`src/rtl/id_ex_operand_stage.sv`:
```
// -----------------------------------------------------------------------------
// id_ex_operand_stage
//   ID/EX pipeline register in front of the ALU. It latches the decoded
//   operands and control from ID. Operands are resolved against later-stage
//   writers, either by forwarding or by interlocking. The register then drives
//   the ALU inputs (DataIn1/DataIn2/AluCtrl) and the values handed on to EX/MEM.
//
//   Build option: ALU_FWD_EN
//     defined   : MEM/WB -> EX forwarding muxes; stall only on load-use.
//     undefined : no forwarding; load_use_stall_o is a full RAW interlock
//                 against EX, MEM and WB writers.
//
// Ports
//   clk_i, rst_i                  clock, synchronous active-high reset
//   id_*_i                        decoded instruction from ID
//   id_flush_i                    kill the instruction entering EX
//   ex_hold_i                     downstream stall, freeze EX register
//   mem_*_i / wb_*_i              forwarding / interlock sources
//   load_use_stall_o              combinational; upstream holds PC and IF/ID
//   ex_*_o                        ALU operands/op and fields passed to EX/MEM
// -----------------------------------------------------------------------------
module id_ex_operand_stage #(
    parameter int DATA_W = 32,
    parameter int REG_AW = 5
) (
    input  logic              clk_i,
    input  logic              rst_i,
    input  logic              id_valid_i,
    input  logic [REG_AW-1:0] id_rs_i,
    input  logic [REG_AW-1:0] id_rt_i,
    input  logic [REG_AW-1:0] id_rd_i,
    input  logic [DATA_W-1:0] id_rs_data_i,
    input  logic [DATA_W-1:0] id_rt_data_i,
    input  logic [DATA_W-1:0] id_imm_i,
    input  logic [4:0]        id_shamt_i,
    input  logic [4:0]        id_alu_ctrl_i,
    input  logic              id_alu_src_i,
    input  logic              id_shift_i,
    input  logic              id_reg_write_i,
    input  logic              id_mem_read_i,
    input  logic              id_flush_i,
    input  logic              ex_hold_i,
    input  logic              mem_reg_write_i,
    input  logic [REG_AW-1:0] mem_rd_i,
    input  logic [DATA_W-1:0] mem_result_i,
    input  logic              wb_reg_write_i,
    input  logic [REG_AW-1:0] wb_rd_i,
    input  logic [DATA_W-1:0] wb_result_i,
    output logic              load_use_stall_o,
    output logic              ex_valid_o,
    output logic [DATA_W-1:0] ex_data_in1_o,
    output logic [DATA_W-1:0] ex_data_in2_o,
    output logic [4:0]        ex_alu_ctrl_o,
    output logic [DATA_W-1:0] ex_store_data_o,
    output logic [REG_AW-1:0] ex_rd_o,
    output logic              ex_reg_write_o,
    output logic              ex_mem_read_o
);

    typedef struct packed {
        logic              valid;
        logic [REG_AW-1:0] rs;
        logic [REG_AW-1:0] rt;
        logic [REG_AW-1:0] rd;
        logic [DATA_W-1:0] rs_data;
        logic [DATA_W-1:0] rt_data;
        logic [DATA_W-1:0] imm;
        logic [4:0]        shamt;
        logic [4:0]        alu_ctrl;
        logic              alu_src;
        logic              shift;
        logic              reg_write;
        logic              mem_read;
    } ex_reg_t;

    ex_reg_t ex_q, ex_d;

    logic [DATA_W-1:0] fwd_rs, fwd_rt;

`ifdef ALU_FWD_EN
    // MEM is the younger writer, so it wins over WB. Register 0 never forwards.
    always_comb begin
        fwd_rs = ex_q.rs_data;
        if (mem_reg_write_i && mem_rd_i != '0 && mem_rd_i == ex_q.rs)
            fwd_rs = mem_result_i;
        else if (wb_reg_write_i && wb_rd_i != '0 && wb_rd_i == ex_q.rs)
            fwd_rs = wb_result_i;
    end

    always_comb begin
        fwd_rt = ex_q.rt_data;
        if (mem_reg_write_i && mem_rd_i != '0 && mem_rd_i == ex_q.rt)
            fwd_rt = mem_result_i;
        else if (wb_reg_write_i && wb_rd_i != '0 && wb_rd_i == ex_q.rt)
            fwd_rt = wb_result_i;
    end

    // Only a load in EX cannot be forwarded in time; both sources are compared
    // even if the instruction does not read rt.
    assign load_use_stall_o = !rst_i && id_valid_i && ex_q.valid && ex_q.mem_read &&
                              (ex_q.rd != '0) &&
                              (ex_q.rd == id_rs_i || ex_q.rd == id_rt_i);
`else
    logic unused_results;
    assign unused_results = ^{mem_result_i, wb_result_i};

    assign fwd_rs = ex_q.rs_data;
    assign fwd_rt = ex_q.rt_data;

    // Without forwarding, any pending writer of a nonzero ID source interlocks.
    function automatic logic raw_hit(input logic [REG_AW-1:0] src);
        raw_hit = (src != '0) &&
                  ((ex_q.valid && ex_q.reg_write && ex_q.rd == src) ||
                   (mem_reg_write_i && mem_rd_i == src) ||
                   (wb_reg_write_i && wb_rd_i == src));
    endfunction

    assign load_use_stall_o = !rst_i && id_valid_i && (raw_hit(id_rs_i) || raw_hit(id_rt_i));
`endif

    always_comb begin
        ex_d = ex_q;
        if (id_flush_i) begin
            ex_d = '0;
        end else if (ex_hold_i) begin
            ex_d = ex_q;
        end else if (load_use_stall_o) begin
            ex_d = '0;
        end else begin
            ex_d.valid     = id_valid_i;
            ex_d.rs        = id_rs_i;
            ex_d.rt        = id_rt_i;
            ex_d.rd        = id_rd_i;
            ex_d.rs_data   = id_rs_data_i;
            ex_d.rt_data   = id_rt_data_i;
            ex_d.imm       = id_imm_i;
            ex_d.shamt     = id_shamt_i;
            // An empty ID slot becomes a bubble: no side effects downstream.
            ex_d.alu_ctrl  = id_valid_i ? id_alu_ctrl_i : '0;
            ex_d.alu_src   = id_valid_i & id_alu_src_i;
            ex_d.shift     = id_valid_i & id_shift_i;
            ex_d.reg_write = id_valid_i & id_reg_write_i;
            ex_d.mem_read  = id_valid_i & id_mem_read_i;
        end
    end

    always_ff @(posedge clk_i) begin
        if (rst_i) ex_q <= '0;
        else       ex_q <= ex_d;
    end

    // Shift amount sits at bits [10:6] of operand B, matching the ALU's shifter.
    logic [DATA_W-1:0] shamt_op;
    assign shamt_op = {{(DATA_W-11){1'b0}}, ex_q.shamt, 6'b0};

    assign ex_data_in1_o   = ex_q.shift ? fwd_rt : fwd_rs;
    assign ex_data_in2_o   = ex_q.shift ? shamt_op : (ex_q.alu_src ? ex_q.imm : fwd_rt);
    assign ex_store_data_o = fwd_rt;
    assign ex_alu_ctrl_o   = ex_q.alu_ctrl;
    assign ex_valid_o      = ex_q.valid;
    assign ex_rd_o         = ex_q.rd;
    assign ex_reg_write_o  = ex_q.reg_write;
    assign ex_mem_read_o   = ex_q.mem_read;

endmodule
```
`config.mk`:
```
export PLATFORM = asap7
export DESIGN_NAME = id_ex_operand_stage
export DESIGN_NICKNAME = d
export VERILOG_FILES = /design/src/rtl/id_ex_operand_stage.sv
export SDC_FILE = /design/constraint.sdc
export NUM_CORES = 1
export LEC_CHECK = 0
export BUFFER_PORTS_ARGS = -buffer_cell BUFx2_ASAP7_75t_R
export CELL_PAD_IN_SITES_DETAIL_PLACEMENT = 0
export CELL_PAD_IN_SITES_GLOBAL_PLACEMENT = 1
export CORE_UTILIZATION = 38
export CORNER = TC
export DETAILED_ROUTE_END_ITERATION = 8
export MAX_ROUTING_LAYER = M5
export PLACE_DENSITY = 0.82
export SLEW_MARGIN = 40
export SYNTH_ARGS = -nofsm -noshare
export SYNTH_HDL_FRONTEND = slang
export SYNTH_SLANG_ARGS = --single-unit
export TNS_END_PERCENT = 30
```
`constraint.sdc`:
```
# times in ps, capacitances in fF
create_clock -name clk_i -period 310 [get_ports clk_i]
set_clock_uncertainty 20 [all_clocks]
set_input_delay 46.5 -clock clk_i [delete_from_list [all_inputs] [get_ports clk_i]]
set_output_delay 46.5 -clock clk_i [all_outputs]
set_load 2 [all_outputs]
```
Word-level counts from Yosys, hierarchy flattened
Cells that the tools add are included.
{ "totals": {"ff_bits": 116, "input_bits": 206, "out_inout_bits": 110, "elab_cells": 46} }
{ "op_classes": {"eq_ne": 6, "mux": 5, "bitwise_logic": 4, "reduce_logical": 20} }
{ "ops": {"columns": ["op", "n"], "rows": [
  ["126-bit 2-to-1 mux", 1],
  ["32-bit 2-to-1 mux", 3],
  ["5-bit equality test", 6],
  ["1-bit logical AND", 11],
  ["5-bit nonzero test", 2],
  ["1-bit logical OR", 5],
  ["5-bit 2-to-1 mux", 1],
  ["1-bit bitwise AND", 4],
  ["2-bit OR reduction", 1],
  ["1-bit logical NOT", 1]
]} }

Depth between registers and ports, before layout
Gate-level depths: netlist (run 1).
{ "logic_depth": {"ltp_word": 8, "ltp_mapped": 8, "ltp_nobuf": 5} }

Worst setup path before layout (run 1)
Ideal clock, no wire load.
{ "synth_path": {"path_kind": "input to output", "startpoint": "in id_rs_i[4]", "endpoint": "out load_use_stall_o", "arrival_ps": 237.5, "required_time_ps": 243.5, "setup_slack_ps": 6.0, "stages": 7, "n_path_buf": 2, "cell_sequence": "OR5x1 AND3x1 AOI22x1 AND4x1 BUFx6f BUFx3 NOR3x1"} }
{ "synth_between": {"elab_chain_cells": 7, "elab_cells_between_ends": 12, "classes_between": "eq/ne: 3; reduce/logical: 9"} }
{ "synth_lines": {"columns": ["item", "line_no", "rtl"], "rows": [
  ["start: declaration", "29", "input logic [REG_AW-1:0] id_rs_i,"],
  ["5-bit equality test (on tied branches)", "113, 114", null],
  ["1-bit logical AND (on tied branches)", "113, 114", null],
  ["1-bit logical OR", "113", "((ex_q.valid && ex_q.reg_write && ex_q.rd == src) ||"],
  ["1-bit logical OR", "114", "(mem_reg_write_i && mem_rd_i == src) ||"],
  ["1-bit logical AND *", "112", "raw_hit = (src != '0) &&"],
  ["1-bit logical OR *", "118", "assign load_use_stall_o = !rst_i && id_valid_i && (raw_hit(id_rs_i) || raw_hit(id_rt_i));"],
  ["1-bit logical AND *", "118", null],
  ["end: declaration", "49", "output logic load_use_stall_o,"]
]} }
Mark *: on every way between the ends. The rest lies on a longest branch, timed or not.

Final worst setup path (run 1)
{ "layout_path": {"startpoint": "reg ex_q, in the netlist ex_rd_o[4]", "endpoint": "out load_use_stall_o"} }
{ "layout_between": {"elab_chain_cells": 7, "elab_cells_between_ends": 12, "classes_between": "eq/ne: 2; reduce/logical: 10"} }
{ "layout_lines": {"columns": ["item", "line_no", "rtl"], "rows": [
  ["start: declaration", "76", "ex_reg_t ex_q, ex_d;"],
  ["start signal: assignment", "148", "if (rst_i) ex_q <= '0;"],
  ["start signal: assignment", "149", "else ex_q <= ex_d;"],
  ["5-bit equality test", "113", null],
  ["1-bit logical AND", "113", null],
  ["1-bit logical OR", "113", null],
  ["1-bit logical OR", "114", null],
  ["1-bit logical AND", "112", null],
  ["1-bit logical OR *", "118", null],
  ["1-bit logical AND *", "118", null]
]} }
Marks and branches as above.

==> results.md, run 1 <==
- Status: complete, but fails checks
- Failing checks: negative setup slack
- Sequential power share: 0.341
- Die Footprint: roughly 350 sq um
- Cell Count, Final, Fillers Out: between 1,000 and 1,500
- # Max-Cap Violations: 0
- Clk root buf: BUFx4
- Initial core utilization: 0.3859
- Fillcell total: roughly 1,400
- DR vias/cell: ~7.1
- Core area: ~270 sq um
- CP most frequent cell: AND4x1
- R2R cell count: 8
- CTS sink count: around 120
- Largest net degree at the start of global routing: 117
- Dominant synthesized flop cell: DFFHQNx1
- First-pass GRT wire length: 4707 um
- Crit Reg-Reg Startpoint: ex_rd_o[4]
- Share of cells above drive strength 1: 0.5396
- ANT nets after route: 0
- Syn_nets: 1,127
- Power density over the cells: between 9000 and 10,000 nW/um^2
- Setup TNS Final: -2553 ps
- Chip width: between 15 and 20 um
- Class of the worst hold path: input pin to flip-flop
- Ports: between 300 and 400
- Leakage: roughly 170 nW
- Worst slew pin tran: about 190 ps
- Yosys Warn Count: 1
- Worst path cell trace: XOR2x2 -> AND4x1 -> AOI22x1 -> AND4x1 -> BUFx6f -> NOR3x1 -> BUFx3
- Number of global-route vias before repair: 9,664
- Combinational power share: 0.238
- Slowest Stage Delay on Critical Path: roughly 66 ps
- Area delta synth->final: 45.08%
- Critical path type: flip-flop to output pin
- DRC viols: 0
- Cell area after layout: ~150 sq um
- H-tree depth: 4
- Post-DP HPWL: between 1500 and 2000 um
- Peak supply drop: between 4000 and 5000 uV
- Worst Hold End: fwd_rs[18]
- Netlist Area Pre-Place: 105.7 sq um
- PortBufs: about 250
- Register area share after synthesis: 0.3200
- Clk slew on worst S/H paths: around 15 ps
- Fin crit period: roughly 380 ps
- DIE HEIGHT: about 19 um
- Flop and latch count out of synthesis: approximately 120
- Post-DR wirelength/cell: roughly 2.2 um
- GR Overflow Total: 0
- Nets: 1,546
- Vias: 10,483
- Area after DPL: 121.6 sq um
- Final period util: 1.229
- Placed cell count: roughly 1,200
- Critical R2R Capture: ex_store_data_o[7]
- Post-synth top area cell: DFFHQNx1
- Post-layout util: 0.5598
- Synth Instances: between 900 and 1,000
- Row Count: roughly 60
- Worst-Skew Late Latency: 84 ps
- Top-area cell type share of the netlist area: 0.3200
- Setup repair after global routing missed its margin: true
- Top cells by area, synth: DFFHQNx1, AO32x1, AND3x1, BUFx2, AO21x1
- Setup slack after layout: -70.98 ps
- Critical Path AT: 314 ps
- Avg Inst Size Synth: between 0.1 and 0.15 sq um
- Ant. Diodes: 0
- Sw Share: 0.2503
- Gpl congestion: between 0.5 and 0.6
- Int Pwr: approximately 1.1 mW
- Clock power frac: 0.421
- Synth cell types: 22
- Worst-path fanout max: 3
- Fmax achieved: between 2000 and 3000 MHz
- Crit path required time: 244 ps
- CP startpoint kind: flip-flop
- Asr flop ratio synth: 0
- Max-Slew Margin vs Limit: 0.4180
- Top-count cell post-synth: AND3x1
- Overall routed net length: roughly 3200 um
- Min-delay src: id_rs_data_i[18]
- Psw: approximately 360 uW
- CP endpoint kind: output pin
- DR iter-0 viols: 282
- CTS buffer count: 17
- CP max-delay cell: DFFHQNx1
- Most frequent cells after synthesis: AND3x1, BUFx2, INVx1
- Worst R2R Setup Slack: -7 ps
- Hold Vio Cnt, Final: 0
- Final setup viols: 85
- Hold Path Depth: 5
- DR pass1 iterations: 4
- CTS tree: done
- Max-slew violations: 0
- Clock buffer depth: 2
- GRT Total Usage: 0.1363
-- state kept, by name, summed over array words and instances (netlist names) --
signal / cells
ex_alu_ctrl_o: 5
ex_mem_read_o: 1
ex_q: 39
ex_rd_o: 5
ex_reg_write_o: 1
ex_store_data_o: 32
ex_valid_o: 1
fwd_rs: 32
-- cell usage in the layout (no fill, tap or decap), drive strengths merged --
cell / netlist / routed
XNOR2: 20 / 20
OR3: 1 / 1
AND3: 123 / 123
AO21: 120 / 120
NOR2: 11 / 11
AND4: 7 / 7
BUF: 135 / 563
OR5: 2 / 2
NAND2: 75 / 75
OA21: 41 / 41
OA211: 32 / 32
NOR3: 1 / 1
INV: 118 / 120
AO32: 107 / 107
DFFHQN: 116 / 116
AOI22: 2 / 2
XOR2: 10 / 10
-- power groups by stage --
stage	clock network [mW]	logic [mW]	registers, mW
after CTS	0.610	0.324	0.490
final	0.606	0.344	0.491
after global routing	0.625	0.358	0.492
after global placement	0	0.259	0.503
after detailed placement	0	0.259	0.503
after floorplan	0	0.184	0.500
-- worst max-delay path, delay by kind of cell, from the launching register on --
kind            cells  cell delay [ps]
compound gates      1               13
flops               1               66
simple gates        3               67
buf+inv             2               41
xor+xnor            1               42
-- routing by layer --
metal	vias to the layer above	wire (um)	track usage	share of wire
M1	4052	-	-	-
M2	5459	1143	0.2310	0.36
M3	814	1508	0.2101	0.48
M4	158	367	0.03262	0.12
M5	0	153	0.03665	0.048
M6	0	0	-	0
M7	-	0	-	0
-- final cells by class --
| class | count | area, sq um | share of cell area |
|---|---|---|---|
| clock inverter | 2 | 0.1458 | 0.0009508 |
| clock buffer | 28 | 6.051 | 0.03946 |
| sequential | 116 | 33.87 | 0.2209 |
| tap | 122 | 3.558 | 0.02320 |
| timing repair buffer | 535 | 47.02 | 0.3066 |
| multi-input combinational | 552 | 57.49 | 0.3749 |
| inverter | 118 | 5.220 | 0.03404 |
-- per-stage QoR --
step                      worst slack [ps]  total power [mW]  hold WS (ps)
after global placement              -13.67            0.7613         54.99
final                               -70.98             1.441         7.726
after CTS                           -75.41             1.424       0.03976
after detailed placement            -13.22            0.7622         54.57
after floorplan                      6.025            0.6841         45.91
after global routing                -82.54             1.475         4.190
-- worst max-delay path by stage --
stage,start,endpoint,cells past startpoint
after floorplan,id_rs_i[4],load_use_stall_o,7
after global placement,id_rs_i[4],load_use_stall_o,8
after detailed placement,id_rs_i[4],load_use_stall_o,8
after CTS,ex_rd_o[4],load_use_stall_o,7
after global routing,ex_rd_o[2],load_use_stall_o,7
final,ex_rd_o[4],load_use_stall_o,7
-- kinds of logic after synthesis --
logic type | share of synthesized area
simple gates | 0.1843
flops | 0.3200
xor+xnor | 0.04552
compound gates | 0.2992
buf+inv | 0.1510
-- what timing repair did --
action                                  in CTS  in global routing
gates resized for setup                     80                 90
hold buffers                               224                  4
cloned                                       4                  6
endpoints found under the setup margin      65                129
pin swaps                                   43                 37
hold endpoints to repair                   116                  4
setup buffers                                9                  3
Note: power is estimated with default switching activity, not from simulation.
==> run 2: changes to the inputs <==
- CELL_PAD_IN_SITES_DETAIL_PLACEMENT: 0 -> unset
- CELL_PAD_IN_SITES_GLOBAL_PLACEMENT: 1 -> unset
- CORE_UTILIZATION: 38 -> 51
- PLACE_DENSITY: 0.82 -> 0.81
==> run 2 against run 1 <==
Net effect: the run still ends with negative setup slack unresolved; combinational power increased by 3%; sequential power about the same; count of clock-buffer cells in the layout unchanged; final area increased by 1.4%; setup slack improved by 20 ps; hold slack got worse by 3.6 ps; wire length increased by 5.2%; via count increased by 4.3%; fmax increased by 5.4%; critical path type unchanged; critical endpoint unchanged; highest routed layer unchanged.
==> results.md, run 2 (synthesized netlist as in run 1, its figures left out) <==
- ANT nets after route: 0 (unchanged)
- Post-DP HPWL: 1762 um (-8.8%)
- Max-Slew Margin vs Limit: 0.3118 (-0.1062)
- Hold Vio Cnt, Final: 0 (unchanged)
- Initial core utilization: 0.5143 (+0.1284)
- Peak supply drop: 4536 uV (-1.9%)
- GR Overflow Total: 0 (unchanged)
- Top Metal Used: M5
- Overall routed net length: 3337 um (+5.2%)
- Slowest Stage Delay on Critical Path: 66 ps (about the same)
- Most frequent cells in the layout: BUFx2, AND3x1, INVx1, DFFHQNx1, AO32x1
- WL M4: 456 um (+24%)
- Setup repair after global routing missed its margin: true
- Worst Hold End: ex_q[44]
- DR WL M3: 1691 um (+12%)
- Vias: 10,939 (+4.3%)
- Most common cell after layout, fill and taps aside: BUFx2
- Worst path cell trace: XOR2x2 -> AND4x1 -> AOI22x1 -> AND4x1 -> NOR3x1 -> BUFx3
- Share of cells above drive strength 1: 0.5447 (+0.005121)
- Crit path required time: 244 ps (about the same)
- Largest net degree at the start of global routing: 224 (+91%)
- # Max-Cap Violations: 0 (unchanged)
- Ant. Diodes: 0 (unchanged)
- Critical R2R Capture: ex_store_data_o[14]
- Setup slack after layout: -51.30 ps (+19.69 ps)
- Status: complete, but fails checks
- Worst R2R Setup Slack: -20 ps (-13 ps)
- Hold Path Depth: 4 (-1)
- Critical path type: flip-flop to output pin
- Min-delay src: id_imm_i[30]
- GRT Total Usage: 0.1767 (+0.04043)
- Worst slew pin tran: 220.2 ps (+33.98 ps)
- Max-slew violations: 0 (unchanged)
- Post-DR wirelength/cell: 2.270 um (+5.4%)
- Nets: 1,559 (+0.84%)
- First-pass GRT wire length: 4747 um (+0.85%)
- DR pass1 iterations: 4 (unchanged)
- PortBufs: 251 (unchanged)
- Fmax achieved: 2768 MHz (+5.4%)
- Crit Reg-Reg Startpoint: ex_rd_o[2]
- Post-layout power: 1.460 mW (+1.3%)
- Worst-path fanout max: 3 (unchanged)
- Fillcell total: 818 (-43%)
- CP most frequent cell: AND4x1
- CP max-delay cell: DFFHQNx1
- Number of global-route vias before repair: 9,860 (+2.0%)
- H-tree depth: 4 (unchanged)
- R2R cell count: 7 (-1)
- Register area: 33.87 sq um (unchanged)
- Hold slack: 4.159 ps (-3.567 ps)
- DRC viols: 0 (unchanged)
- DR vias/cell: 7.441 (+4.6%)
- Die Footprint: 268.8 sq um (-23%)
- Post-layout util: 0.7568 (+0.1969)
- Chip width: 16.40 um (-12%)
- CP startpoint kind: flip-flop
- Pre-CTS worst setup slack: -12.05 ps (+1.172 ps)
- Power density over the cells: 9384 nW/um^2 (-0.16%)
- Most flop-heavy register: ex_q
- Gpl congestion: 0.5914 (-0.89%)
- Row Count: 53 (-13%)
- Worst-Skew Late Latency: 83 ps (about the same)
- CTS buffer count: 17 (unchanged)
- CTS tree: done
- DRT M2 WL: 1022 um (-11%)
- Core area: 205.5 sq um (-25%)
- Ports: 316 (unchanged)
- Failing checks: negative setup slack
- Leakage: 172.9 nW (+3.9%)
- Fin crit period: 361.3 ps (-19.69 ps)
- Area delta synth->final: 47.16%
- Area occupied by multi-input gates: 57.55 sq um (+0.10%)
- Clk root buf: BUFx4
- Class of the worst hold path: input pin to flip-flop
- CTS sink count: 116 (unchanged)
- Final period util: 1.165 (-0.06351)
- Final setup viols: 126 (+48%)
- Clock buffer depth: 2 (unchanged)
- DR iter-0 viols: 381 (+35%)
- Critical Path AT: 295 ps (-20 ps)
- Clk slew on worst S/H paths: 14 ps (about the same)
- CP endpoint kind: output pin
- DIE HEIGHT: 16.40 um (-12%)
- Max reg flops: 39 (unchanged)
run 2: worst max-delay path by stage:
stage,depth (start not counted),end,start
4_1_cts,7,load_use_stall_o,ex_rd_o[4]
3_3_place_gp,8,load_use_stall_o,id_rs_i[4]
3_5_place_dp,8,load_use_stall_o,id_rs_i[4]
6_report,6,load_use_stall_o,ex_rd_o[2]
5_1_grt,5,ex_data_in2_o[10],ex_q[2]
2_1_floorplan,7,load_use_stall_o,id_rs_i[4]
run 2: what timing repair did:
action                                  CTS  global route
gates resized for setup                  70           130
hold buffers                            219            19
cloned                                    6             7
setup buffers                            10             6
endpoints found under the hold margin   116            19
endpoints found under the setup margin   65           160
pin swaps                                38            38
run 2: worst max-delay path: cells and delay by family (launching register included):
family	cells	cell delay (ps)
AOI/OAI and AO/OA	1	14
xor gates and xnor gates	1	36
buffers and inverters	1	23
DFF	1	66
and+or+nand+nor	3	72
run 2: cell type report:
cell class	count	area share
multi-input cells	552	0.3700
repair buffers	548	0.3181
flip-flops and latches	116	0.2177
clock buffers	28	0.03955
inverters	118	0.03384
well taps	106	0.01987
clock inverters	2	0.0009373
run 2: routing by layer:
metal,up-vias,global-route usage
M1,4078,-
M2,5563,0.2965
M3,1106,0.2756
M4,192,0.04445
M5,0,0.04612
M6,0,-
M7,-,-
run 2: through the flow:
| stage | area [sq um] | setup TNS [ps] | std cells |
|---|---|---|---|
| after detailed placement | 121.2 | -286.6 | 1175 |
| final | 155.6 | -2897 | 1470 |
| after floorplan | 105.7 | 0 | 921 |
| after global routing | 155.6 | -3436 | 1470 |
| after global placement | 121.2 | -227.5 | 1175 |
| after CTS | 147.1 | -2512 | 1440 |
run 2: power by group:
group	total [mW]	switching [mW]	leakage, nW	internal [mW]
Combinational	0.353	0.152	137	0.201
Sequential	0.492	0.0163	26.0	0.476
Clock	0.615	0.198	9.45	0.417
==> run 3: changes to the inputs <==
- CORE_UTILIZATION: 51 -> 52
- CTS_BUF_LIST: unset -> BUFx8_ASAP7_75t_R
- PLACE_DENSITY: 0.81 -> 0.83
==> run 3 against run 2 <==
Net effect: the flow still finishes with violations (negative setup slack); sequential cell count stayed put; setup slack better by 21 ps; final area is 11% lower; total power is 17% lower; count of clock-buffer cells in the layout is 11 lower; clock power is 32% lower; wire length is 14% lower; via count is 10% lower; die area is 1.7% lower; fmax is 6.0% higher; hold slack worse by 2.5 ps; global-route usage is 1.3 points lower.
==> results.md, run 3 (synthesized netlist as in run 1, its figures left out) <==
- Crit path from: ex_rd_o[4]
- Final period util: 1.099 (-0.06616)
- GRT Total Usage: 0.1642 (-0.01255)
- Clk root buf: BUFx8
- Row Count: 52 (-1.9%)
- Most frequent cells in the layout: BUFx2, AND3x1, INVx1, DFFHQNx1, AO32x1
- Busiest grt layer: M2
- Area occupied by multi-input gates: 56.69 sq um (-1.5%)
- ANT nets after route: 0 (unchanged)
- Setup TNS Final: -769.1 ps (+2128 ps)
- PortBufs: 251 (unchanged)
- Max-Slew Margin vs Limit: 0.1644 (-0.1474)
- Area delta synth->final: 31.50%
- Area after DPL: 120.8 sq um (-0.30%)
- CP max-delay cell: DFFHQNx1
- GR Util M3: 0.2420 (-0.03355)
- Number of global-route vias before repair: 8,870 (-10%)
- Global-route M4 utilization: 0.04821 (+0.003767)
- DIE HEIGHT: 16.26 um (-0.85%)
- DR pass1 iterations: 4 (unchanged)
- First-pass GRT wire length: 4371 um (-7.9%)
- Nets: 1,402 (-10%)
- Fin crit period: 340.8 ps (-20.51 ps)
- Gpl congestion: 0.5917 (about the same)
- Most flop-heavy register: ex_q
- DR iter-0 viols: 382 (+0.26%)
- Register area: 33.87 sq um (unchanged)
- Failing checks: negative setup slack
- Status: complete, but fails checks
- Min-delay src: id_rt_data_i[8]
- Vias: 9,844 (-10%)
- Worst slew pin tran: 267.4 ps (+47.16 ps)
- Worst-path fanout max: 3 (unchanged)
- CP startpoint kind: flip-flop
- Initial core utilization: 0.5301 (+0.01587)
- DRC viols: 0 (unchanged)
- Clk slew on worst S/H paths: 17 ps (+3 ps)
- Fmax achieved: 2934 MHz (+6.0%)
- GR Overflow Total: 0 (unchanged)
- CP endpoint kind: output pin
- Chip width: 16.26 um (-0.85%)
- Worst-Skew Late Latency: 63 ps (-20 ps)
- Fillcell total: 950 (+16%)
- CTS tree: done
- H-tree depth: 4 (unchanged)
- Crit Reg-Reg Startpoint: ex_rd_o[4]
- Post-DP HPWL: 1774 um (+0.65%)
- Post-DR wirelength/cell: 2.191 um (-3.5%)
- Setup slack after layout: -30.79 ps (+20.51 ps)
- Max reg flops: 39 (unchanged)
- CTS sink count: 116 (unchanged)
- GR Util M2: 0.2841 (-0.01236)
- Worst path cell trace: XOR2x2 -> AND4x1 -> AOI22x1 -> AND4x2 -> NOR3x1 -> BUFx3
- Ant. Diodes: 0 (unchanged)
- Class of the worst hold path: input pin to flip-flop
- # Max-Cap Violations: 0 (unchanged)
- Cell area after layout: 139.0 sq um (-11%)
- Share of cells above drive strength 1: 0.4748 (-0.06995)
- Hold Vio Cnt, Final: 0 (unchanged)
- Overall routed net length: 2877 um (-14%)
- Max-slew violations: 0 (unchanged)
- Die Footprint: 264.3 sq um (-1.7%)
- Slowest Stage Delay on Critical Path: 67 ps (about the same)
- CTS buffer count: 17 (unchanged)
- Setup repair after global routing missed its margin: true
- Most common cell after layout, fill and taps aside: BUFx2
- Critical Path AT: 274 ps (-21 ps)
- DR vias/cell: 7.497 (+0.75%)
- Peak supply drop: 3958 uV (-13%)
- Power density over the cells: 8707 nW/um^2 (-7.2%)
- Critical path type: flip-flop to output pin
- Core area: 199.4 sq um (-3.0%)
- Crit path required time: 244 ps (about the same)
- Largest net degree at the start of global routing: 224 (unchanged)
- Leakage: 149.3 nW (-14%)
- Ports: 316 (unchanged)
- Clock buffer depth: 2 (unchanged)
- Final setup viols: 64 (-49%)
## run 3: cell types whose count changed in the layout (fill, tap and decap cells not counted), moves of 5 or more
| cell | previous run | this run |
|---|---|---|
| BUFx2 | 426 | 287 |
| BUFx8 | 0 | 17 |
| BUFx24 | 8 | 2 |
| BUFx10 | 21 | 4 |
| BUFx12f | 15 | 10 |
| NAND2x1 | 47 | 62 |
| INVx5 | 1 | 7 |
| NAND2x2 | 28 | 13 |
| BUFx6f | 58 | 46 |
## run 3: path summary, 6_finish.rpt
path / to / slack (ps) / depth (start not counted)
worst min register to register: ex_valid_o / 55 / 2
worst max-delay path: load_use_stall_o / -31 / 6
worst max register to register: ex_store_data_o[14] / 6 / 7
worst min-delay path: ex_store_data_o[8] / 2 / 3
## run 3: per-layer routing
metal / vias to the layer above / part of all wire / routed length (um)
M3: 825 / 0.48 / 1384
M4: 151 / 0.14 / 390
M1: 3766 / - / -
M6: 0 / 0 / 0
M2: 5102 / 0.33 / 956
M7: - / 0 / 0
M5: 0 / 0.051 / 146
## run 3: repair_timing
action | 4_1_cts | 5_1_grt
setup buffers | 10 | 0
hold buffers | 74 | 13
hold endpoints to repair | 74 | 13
resized for setup | 86 | 43
pin swaps | 27 | 14
gates cloned | 7 | 3
setup endpoints to repair | 60 | 84
## run 3: final cells by class
class / instances / area share
flip-flops and latches: 116 / 0.2437
well taps: 104 / 0.02182
clock inverters: 15 / 0.01091
clock buffers: 17 / 0.02140
multi-input cells: 552 / 0.4078
repair buffers: 391 / 0.2569
inverters: 118 / 0.03755
## run 3: through the flow
stage | hold slack [ps] | setup WS [ps] | total power, mW | instances | utilization
2_1_floorplan | 45.91 | 6.025 | 0.6841 | 921 | -
3_3_place_gp | 53.25 | -11.24 | 0.7566 | 1173 | 0.6059
3_5_place_dp | 55.27 | -13.30 | 0.7584 | 1173 | 0.6059
4_1_cts | 0.09204 | -33.34 | 1.194 | 1296 | 0.6783
5_1_grt | -0.03465 | -39.16 | 1.238 | 1313 | 0.6971
6_report | 1.677 | -30.79 | 1.210 | 1313 | 0.6971
## run 3: power by group
| group | switching [mW] | internal (mW) | total, mW |
|---|---|---|---|
| Sequential | 0.0146 | 0.474 | 0.489 |
| Clock | 0.208 | 0.209 | 0.416 |
| Combinational | 0.137 | 0.168 | 0.305 |
## run 3: critical path: cells and delay by family (launching register included)
kind | cells | cell delay, ps
buffers and inverters | 1 | 23
flip-flops | 1 | 67
XOR/XNOR | 1 | 34
AO/OA/AOI/OAI | 1 | 14
AND/OR/NAND/NOR | 3 | 72
